File: src/rtl/occupancy_sensor_decoder_pkg.sv
// Shared definitions for the door-sensor direction decoder: state encoding,
// parameter defaults and sensor polarity.
package occupancy_sensor_decoder_pkg;

  localparam int DEFAULT_DEBOUNCE_CYCLES = 4;
  localparam int DEFAULT_TIMEOUT_CYCLES  = 64;

  // Raw sensor level that means "beam interrupted".
  localparam logic BEAM_BROKEN = 1'b1;

  typedef enum logic [2:0] {
    ST_IDLE       = 3'd0,
    ST_IN1        = 3'd1,
    ST_IN2        = 3'd2,
    ST_IN3        = 3'd3,
    ST_OUT1       = 3'd4,
    ST_OUT2       = 3'd5,
    ST_OUT3       = 3'd6,
    ST_WAIT_CLEAR = 3'd7
  } state_e;

  // True for the states in which a passage is in progress and the timer runs.
  function automatic logic in_passage(input state_e s);
    return (s != ST_IDLE) && (s != ST_WAIT_CLEAR);
  endfunction

endpackage

File: src/rtl/occupancy_sensor_decoder_sensor_debouncer.sv
// Two-flop synchroniser followed by a consecutive-sample debounce filter;
// the output is 1 while the beam is considered broken.
module sensor_debouncer
  import occupancy_sensor_decoder_pkg::*;
#(
  parameter int DEBOUNCE_CYCLES = DEFAULT_DEBOUNCE_CYCLES
) (
  input  logic clk,
  input  logic reset,
  input  logic sensor,
  output logic level
);

  localparam int            CW       = (DEBOUNCE_CYCLES > 1) ? $clog2(DEBOUNCE_CYCLES) : 1;
  localparam logic [CW-1:0] CNT_LAST = CW'(DEBOUNCE_CYCLES - 1);

  logic          sync1_r;
  logic          sync2_r;
  logic          broken_s;
  logic          level_r;
  logic [CW-1:0] cnt_r;

  assign broken_s = (sync2_r == BEAM_BROKEN);
  assign level    = level_r;

  // Metastability synchroniser for the asynchronous raw beam input.
  always_ff @(posedge clk or negedge reset) begin
    if (!reset) begin
      sync1_r <= 1'b0;
      sync2_r <= 1'b0;
    end else begin
      sync1_r <= sensor;
      sync2_r <= sync1_r;
    end
  end

  // Level follows the synced sample only after DEBOUNCE_CYCLES disagreeing samples in a row.
  always_ff @(posedge clk or negedge reset) begin
    if (!reset) begin
      level_r <= 1'b0;
      cnt_r   <= '0;
    end else if (broken_s == level_r) begin
      level_r <= level_r;
      cnt_r   <= '0;
    end else if (cnt_r == CNT_LAST) begin
      level_r <= broken_s;
      cnt_r   <= '0;
    end else begin
      level_r <= level_r;
      cnt_r   <= cnt_r + CW'(1);
    end
  end

endmodule

File: src/rtl/occupancy_sensor_decoder.sv
// Door direction decoder: debounces the outer (A) and inner (B) beams and
// turns completed entry/exit sequences into single-cycle count pulses.
module occupancy_sensor_decoder
  import occupancy_sensor_decoder_pkg::*;
#(
  parameter int DEBOUNCE_CYCLES = DEFAULT_DEBOUNCE_CYCLES,
  parameter int TIMEOUT_CYCLES  = DEFAULT_TIMEOUT_CYCLES
) (
  input  logic clk,
  input  logic reset,
  input  logic sensor_a,
  input  logic sensor_b,
  output logic inc_enable,
  output logic dec_enable,
  output logic seq_error,
  output logic busy,
  output logic a_db,
  output logic b_db
);

  localparam int            TW       = $clog2(TIMEOUT_CYCLES + 1);
  localparam logic [TW-1:0] TMO_LAST = TW'(TIMEOUT_CYCLES - 1);
  localparam logic [TW-1:0] TMO_MAX  = TW'(TIMEOUT_CYCLES);

  logic          a_db_s;
  logic          b_db_s;
  state_e        state_r;
  state_e        state_s;
  logic          inc_s;
  logic          dec_s;
  logic          err_s;
  logic          inc_r;
  logic          dec_r;
  logic          err_r;
  logic          busy_r;
  logic          timeout_s;
  logic [TW-1:0] timer_r;

  sensor_debouncer #(.DEBOUNCE_CYCLES(DEBOUNCE_CYCLES)) u_deb_a (
    .clk    (clk),
    .reset  (reset),
    .sensor (sensor_a),
    .level  (a_db_s)
  );

  sensor_debouncer #(.DEBOUNCE_CYCLES(DEBOUNCE_CYCLES)) u_deb_b (
    .clk    (clk),
    .reset  (reset),
    .sensor (sensor_b),
    .level  (b_db_s)
  );

  assign a_db       = a_db_s;
  assign b_db       = b_db_s;
  assign inc_enable = inc_r;
  assign dec_enable = dec_r;
  assign seq_error  = err_r;
  assign busy       = busy_r;

  // The next increment would reach the limit, so the passage is abandoned on this edge.
  assign timeout_s = in_passage(state_r) && (timer_r >= TMO_LAST);

  // Next-state and pulse decode; timeout takes priority over the normal transition.
  always_comb begin
    state_s = state_r;
    inc_s   = 1'b0;
    dec_s   = 1'b0;
    err_s   = 1'b0;
    if (timeout_s) begin
      state_s = ST_WAIT_CLEAR;
      err_s   = 1'b1;
    end else begin
      case (state_r)
        ST_IDLE: begin
          case ({a_db_s, b_db_s})
            2'b10:   state_s = ST_IN1;
            2'b01:   state_s = ST_OUT1;
            2'b11:   begin state_s = ST_WAIT_CLEAR; err_s = 1'b1; end
            default: state_s = ST_IDLE;
          endcase
        end
        ST_IN1: begin
          case ({a_db_s, b_db_s})
            2'b11:   state_s = ST_IN2;
            2'b01:   state_s = ST_IN3;
            2'b00:   state_s = ST_IDLE;
            default: state_s = ST_IN1;
          endcase
        end
        ST_IN2: begin
          case ({a_db_s, b_db_s})
            2'b01:   state_s = ST_IN3;
            2'b10:   state_s = ST_IN1;
            2'b00:   begin state_s = ST_IDLE; err_s = 1'b1; end
            default: state_s = ST_IN2;
          endcase
        end
        ST_IN3: begin
          case ({a_db_s, b_db_s})
            2'b00:   begin state_s = ST_IDLE; inc_s = 1'b1; end
            2'b11:   state_s = ST_IN2;
            2'b10:   state_s = ST_IN1;
            default: state_s = ST_IN3;
          endcase
        end
        // Exit path mirrors the entry path with the beams swapped.
        ST_OUT1: begin
          case ({a_db_s, b_db_s})
            2'b11:   state_s = ST_OUT2;
            2'b10:   state_s = ST_OUT3;
            2'b00:   state_s = ST_IDLE;
            default: state_s = ST_OUT1;
          endcase
        end
        ST_OUT2: begin
          case ({a_db_s, b_db_s})
            2'b10:   state_s = ST_OUT3;
            2'b01:   state_s = ST_OUT1;
            2'b00:   begin state_s = ST_IDLE; err_s = 1'b1; end
            default: state_s = ST_OUT2;
          endcase
        end
        ST_OUT3: begin
          case ({a_db_s, b_db_s})
            2'b00:   begin state_s = ST_IDLE; dec_s = 1'b1; end
            2'b11:   state_s = ST_OUT2;
            2'b01:   state_s = ST_OUT1;
            default: state_s = ST_OUT3;
          endcase
        end
        ST_WAIT_CLEAR: begin
          case ({a_db_s, b_db_s})
            2'b00:   state_s = ST_IDLE;
            default: state_s = ST_WAIT_CLEAR;
          endcase
        end
        default: begin
          state_s = ST_WAIT_CLEAR;
          err_s   = 1'b1;
        end
      endcase
    end
  end

  // State register and registered pulse/busy outputs.
  always_ff @(posedge clk or negedge reset) begin
    if (!reset) begin
      state_r <= ST_IDLE;
      inc_r   <= 1'b0;
      dec_r   <= 1'b0;
      err_r   <= 1'b0;
      busy_r  <= 1'b0;
    end else begin
      state_r <= state_s;
      inc_r   <= inc_s;
      dec_r   <= dec_s;
      err_r   <= err_s;
      busy_r  <= (state_s != ST_IDLE);
    end
  end

  // Passage timer: cleared in IDLE, counts during a passage, frozen in WAIT_CLEAR, saturating.
  always_ff @(posedge clk or negedge reset) begin
    if (!reset) begin
      timer_r <= '0;
    end else if (state_r == ST_IDLE) begin
      timer_r <= '0;
    end else if (in_passage(state_r) && (timer_r != TMO_MAX)) begin
      timer_r <= timer_r + TW'(1);
    end else begin
      timer_r <= timer_r;
    end
  end

endmodule

File: config.mk
export PLATFORM = asap7
export DESIGN_NAME = occupancy_sensor_decoder
export DESIGN_NICKNAME = d
export VERILOG_FILES = /design/src/rtl/occupancy_sensor_decoder_pkg.sv /design/src/rtl/occupancy_sensor_decoder_sensor_debouncer.sv /design/src/rtl/occupancy_sensor_decoder.sv
export SDC_FILE = /design/constraint.sdc
export NUM_CORES = 1
export LEC_CHECK = 0
export ABC_AREA = 0
export BUFFER_PORTS_ARGS = -buffer_cell BUFx4_ASAP7_75t_R
export CORE_MARGIN = 3
export CORE_UTILIZATION = 40
export CORNER = BC
export DETAILED_ROUTE_END_ITERATION = 7
export PLACE_DENSITY = 0.59
export SLEW_MARGIN = 10
export SYNTH_ARGS = -nofsm -noshare
export SYNTH_HDL_FRONTEND = slang
export SYNTH_SLANG_ARGS = --single-unit
File: constraint.sdc
# times in ps, capacitances in fF
create_clock -name clk -period 200 [get_ports clk]
set_clock_uncertainty 10 [all_clocks]
set_input_delay 10 -clock clk [delete_from_list [all_inputs] [get_ports clk]]
set_output_delay 10 -clock clk [all_outputs]
set_load 3 [all_outputs]
**Word level (Yosys, flattened, before mapping)**

Cells that the tools add are included.

- Equal/unequal tests: 16
- Magnitude comparators: 1
- Bitwise gates (word level): 2
- Mux-type cells: 24
- $add $sub $neg: 3
- Reductions and logical operators: 11

Operator list:

| cell | count |
|---|---|
| $pmux W3 S3 | 4 |
| $pmux W3 S8 | 1 |
| $pmux W2 S3 | 3 |
| $mux W7 | 2 |
| $eq A3 B3 Y1 const B | 4 |
| $eq A2 B2 Y1 const B | 4 |
| $mux W2 | 4 |
| $add A7 B1 Y7 const B | 1 |
| $ge A7 B6 Y1 const B | 1 |
| $mux W1 | 7 |
| $ne A7 B7 Y1 const B | 1 |
| $eq A3 B2 Y1 const B | 2 |
| $mux W3 | 2 |
| $reduce_bool A3 Y1 | 2 |
| $add A2 B1 Y2 const B | 2 |
| $reduce_and A2 Y1 | 2 |
| $eq A3 B1 Y1 const B | 1 |
| $logic_and A1 B1 Y1 | 3 |
| $logic_not A3 Y1 | 1 |
| $ne A3 B3 Y1 const B | 1 |
| $eq A1 B1 Y1 | 2 |
| $eq A2 B1 Y1 const B | 1 |
| $logic_not A2 Y1 | 1 |
| $not A1 Y1 | 2 |
| 3 further kinds | 3 |

- Word-level logic and storage cells: 71
- Register bits after elaboration: 24
- Input bits: 4

**Logic depth before layout (Yosys ltp)**

- Word-level depth: 5
- Gate-level depth with buffers: 5

**By module**

Synthesis repeated with hierarchy kept, for this count alone.

- Cells, all modules: 109
- Area, all modules: 17.540 µm²

Modules (own cells, without submodules):

| module | times used | cells each | area an instance (µm²) |
|---|---|---|---|
| occupancy_sensor_decoder | 1 | 79 | 11.591 |
| sensor_debouncer | 2 | 15 | 2.974 |

**Worst setup path after synthesis**

No wires, ideal clock.

- Path type: reg2reg
- Start point: reg state_r[1]
- End point: reg timer_r[6]
- Stages on the path, launching flop included: 6
- Arrival: 145.0 ps
- Path slack: 30.2 ps
- Buffers on the path: 1
- Setup time: 14.8 ps
- Path through: DFFASRHQNx1 BUFx6f NOR3x2 OR4x1 OAI21x1 AND3x2

- Word-level cells in the longest chain between the ends: 4
- Elaborated cells between the ends (all ways): 7

Ends and longest elaborated chain:

| element | RTL line | source |
|---|---|---|
| start, declared | occupancy_sensor_decoder.sv:27 | `state_e state_r;` |
| start signal, assigned | occupancy_sensor_decoder.sv:154 | `state_r <= state_s;` |
| $ne A3 B3 Y1 / $reduce_bool A3 Y1 (equally long branches) | occupancy_sensor_decoder_pkg.sv:24 | `return (s != ST_IDLE) && (s != ST_WAIT_CLEAR);` |
| $logic_and A1 B1 Y1 | occupancy_sensor_decoder_pkg.sv:24 |  |
| $logic_and A1 B1 Y1 | occupancy_sensor_decoder.sv:168 | `end else if (in_passage(state_r) && (timer_r != TMO_MAX)) begin` |
| $reduce_bool A2 Y1 (no source line) | n/a |  |
| end signal, assigned | occupancy_sensor_decoder.sv:169 | `timer_r <= timer_r + TW'(1);` |
| end signal, assigned | occupancy_sensor_decoder.sv:171 | `timer_r <= timer_r;` |
| end, declared | occupancy_sensor_decoder.sv:37 | `logic [TW-1:0] timer_r;` |

Several ways; a longest one is shown, not always the timed one.
A chain may end at the register's enable or synchronous reset.

**Worst setup path in the final report**

- Start point: reg timer_r[1]
- End point: reg timer_r[6]

- Word-level cells in the longest chain between the ends: 3
- Elaborated cells between the ends (all ways): 6

Ends and longest elaborated chain:

| element | RTL line |
|---|---|
| $add A7 B1 Y7 / $ne A7 B7 Y1 (equally long branches) | occupancy_sensor_decoder.sv:169, occupancy_sensor_decoder.sv:168 |
| $mux W7 / $logic_and A1 B1 Y1 (equally long branches) | occupancy_sensor_decoder.sv:168 |
| $mux W7 / $reduce_bool A2 Y1 (equally long branches) | n/a |

Several ways; a longest one is shown, not always the timed one. The select of a mux whose other input is x is not followed.

==> Flow_metrics.wiki <==
{| class="wikitable"
! Metric !! Value
|-
| Status || complete, no violations
|-
| Clock insertion delay at the later pin of the skew report || about 35 ps
|-
| Remaining global-route overflow || 0
|-
| Inserted Diodes || 0
|-
| Maximum net fanout on the critical path || 4
|-
| Depth of the worst register-to-register path || 4
|-
| Hold/Removal Path Class || input pin to async pin
|-
| Total routing resource utilization after global routing || under 10%
|-
| Warnings, synthesis || 1
|-
| Most common cell in the synthesized netlist || DFFASRHQNx1_ASAP7_75t_R
|-
| Starting DRT DRC Count || 19
|-
| Count of antenna-violating nets left after detailed routing || 0
|-
| Endpoint arrival time on the critical path || roughly 190 ps
|-
| Wirelength, routed || roughly 270 um
|-
| Vias in the first global route || roughly 1000
|-
| Kind of critical path || register to register
|-
| I/O pin cnt || 10
|-
| CTS HTree Levels || 1
|-
| Final nets || between 150 and 200
|-
| Final critical-path required period || 178.2 ps
|-
| Post-detail-place hpwl || slightly above 200 um
|-
| Count of TritonRoute iterations in the first routing pass || 3
|-
| Largest net degree at the start of global routing || 25
|-
| Routability cong. || around 0.49
|-
| Nature of the critical path startpoint || register
|-
| Headroom to the max-slew limit || between 70% and 80%
|-
| Fraction of final layout cells with drive strength greater than 1 || 28.85%
|-
| Most used flip-flop cell after synthesis || DFFASRHQNx1_ASAP7_75t_R
|-
| Sequential fraction of the synthesis area || 52.75%
|-
| Count of max-cap constraint violations || 0
|-
| Signed area change from the synthesized netlist to the final layout || 24.35%
|-
| Remaining routing DRC violations || 0
|-
| Clock transition time at the flip-flop clock pins of the worst setup and hold paths || roughly 28 ps
|-
| Cell type contributing the most total cell area after synthesis || DFFASRHQNx1_ASAP7_75t_R
|-
| Avg Cell Area, Syn || approximately 0.16 um^2
|-
| Wire length of the first global-routing pass || 449 um
|-
| RR Startpoint || timer_r[1]$_DFFE_PN0P_
|-
| Count of distinct cell types in the synthesized netlist || 29
|-
| Transition time of the tightest slew-check pin || about 74 ps
|-
| Overall die area || 157.9 um^2
|-
| Fmax || ~5.6 GHz
|-
| Top cells by area, synth || DFFASRHQNx1_ASAP7_75t_R, NAND2x1_ASAP7_75t_R, OR3x1_ASAP7_75t_R
|-
| Slack of the worst reg-to-reg path || about 22 ps
|-
| Clock tree from TritonCTS || built
|-
| I/O Buffers || 9
|-
| Share of the core filled with cells || between 50% and 60%
|-
| Number of vias after detailed routing || 1050
|-
| Width of the chip || 12.57 um
|-
| Crit Reg-Reg Endpoint || timer_r[6]$_DFFE_PN0P_
|-
| Area fraction of the dominant cell type after synthesis || between 50% and 60%
|-
| Kind of end point of the critical path || register
|-
| Total power || between 700 and 800 uW
|-
| Mapped Area || 17.25 um^2
|-
| Total negative setup slack || 0 ps
|-
| Proportion of register bits with asynchronous set or reset after synthesis || 100.0%
|-
| Worst supply voltage drop on vdd || approximately 8700 uV
|-
| Die Y || roughly 13 um
|-
| Number of pins exceeding their max-slew limit in the final report || 0
|-
| Root Driver || BUFx2_ASAP7_75t_R
|-
| Number of buffers inserted during clock tree synthesis || 3
|-
| Period Utilization, post-route || roughly nine tenths
|-
| Pwr/cell area || between 30000 and 40000 nW/um^2
|-
| Endpoint required time on the critical path || 215 ps
|-
| Setup repair after global routing missed its margin || no
|-
| Maximum count of clock buffers along a single path || 2
|-
| Core region area || just over 40 um^2
|-
| Sinks on Clock Net || 24
|-
| Number of rows in the core area || 23
|-
| Post-synth top cells || DFFASRHQNx1_ASAP7_75t_R, INVx1_ASAP7_75t_R, NAND2x1_ASAP7_75t_R, OR3x1_ASAP7_75t_R, NOR2x1_ASAP7_75t_R
|-
| Post-DR vias/cell || between 5 and 6
|-
| Number of failing setup endpoints in the final timing report || 0
|-
| Starting utilization of the core area || around 43%
|-
| Cell count after synthesis || 110
|-
| Number of flip-flops and latches in the synthesized netlist || 24
|-
| Final Hold Violating Endpoints || 0
|-
| Leakage power || approximately 0.0097 uW
|-
| Post-DR wirelength/cell || roughly 1.3 um
|}
## report_power, final
| part | total (uW) | internal (uW) | switching [uW] |
|---|---|---|---|
| Sequential | 309 | 244 | 64.2 |
| Combinational | 408 | 214 | 194 |
| Clock | 71.2 | 20.6 | 50.6 |
| Total | 788 | 479 | 309 |
## critical path, stage by stage, from the launching register on
cell,delay [ps]
DFFASRHQNx1_ASAP7_75t_R,55
OR3x1_ASAP7_75t_R,32
OR4x1_ASAP7_75t_R,38
OAI21x1_ASAP7_75t_R,12
AND3x2_ASAP7_75t_R,21
## metal layers
metal	wire (um)	global-route usage [%]	vias to the layer above
M3	127	3.877	34
M2	110	4.509	579
M5	8	0.7228	0
M1	-	-	428
M6	0	0	0
M4	23	1.128	9
M7	0	0	-
## final cells by class
| cell class | instances | area, um^2 |
|---|---|---|
| multi-input cells | 67 | 7.013 |
| inverters | 13 | 0.5686 |
| well taps | 46 | 1.341 |
| flip-flops and latches | 24 | 9.098 |
| tie cells | 24 | 1.050 |
| repair buffers | 25 | 2.158 |
| fillers | 214 | 19.13 |
| clock buffers | 3 | 0.2187 |
## metrics by stage
step / cell area (um^2) / hold slack (ps) / setup slack, ps / std cells
after floorplan: 18.25 / -16.90 / 30.24 / 133
after global placement: 20.43 / 6.402 / 28.15 / 188
after detailed placement: 20.43 / 6.380 / 25.37 / 188
after CTS: 21.30 / 0.01913 / 23.38 / 200
after global routing: 21.45 / 8.367 / 18.10 / 202
final: 21.45 / 9.738 / 21.85 / 202
## layout by cell type, fill, tap and decap left out, types with 2 or more instances in the layout
master,instances
DFFASRHQNx1_ASAP7_75t_R,24
TIEHIx1_ASAP7_75t_R,24
BUFx2_ASAP7_75t_R,14
INVx1_ASAP7_75t_R,13
NAND2x1_ASAP7_75t_R,9
BUFx4_ASAP7_75t_R,9
OR3x1_ASAP7_75t_R,8
NOR2x1_ASAP7_75t_R,7
AND3x1_ASAP7_75t_R,6
AO21x1_ASAP7_75t_R,6
AND2x2_ASAP7_75t_R,6
BUFx3_ASAP7_75t_R,5
XOR2x2_ASAP7_75t_R,4
OR2x2_ASAP7_75t_R,2
AND4x1_ASAP7_75t_R,2
OR4x1_ASAP7_75t_R,2
OAI21x1_ASAP7_75t_R,2
AOI21x1_ASAP7_75t_R,2
## cell families after synthesis
logic type	share of synthesized area, %
simple gates	26.46
compound gates	9.552
buf+inv	6.340
flops	52.75
other cells	0.2536
xor+xnor	4.649
## sequential cells by signal, indices dropped and copies added (netlist names), 2 cells and up
signal         flops
state_r            3
timer_r            7
u_deb_a.cnt_r      2
u_deb_b.cnt_r      2
## repair_timing
item	CTS	global route
setup buffers	0	0
resized for setup	0	0
hold buffers	9	2
hold endpoints to repair	26	2
## worst max path at each step
stage / startpoint / depth (start not counted) / slack (ps) / to
after floorplan: state_r[1]$_DFF_PN0_ / 5 / 30 / timer_r[6]$_DFFE_PN0P_
after global placement: timer_r[1]$_DFFE_PN0P_ / 4 / 28 / timer_r[6]$_DFFE_PN0P_
after detailed placement: timer_r[1]$_DFFE_PN0P_ / 4 / 25 / timer_r[6]$_DFFE_PN0P_
after CTS: timer_r[1]$_DFFE_PN0P_ / 4 / 23 / timer_r[6]$_DFFE_PN0P_
after global routing: timer_r[1]$_DFFE_PN0P_ / 4 / 18 / timer_r[6]$_DFFE_PN0P_
final: timer_r[1]$_DFFE_PN0P_ / 4 / 22 / timer_r[6]$_DFFE_PN0P_
(Power assumes the default switching activity.)
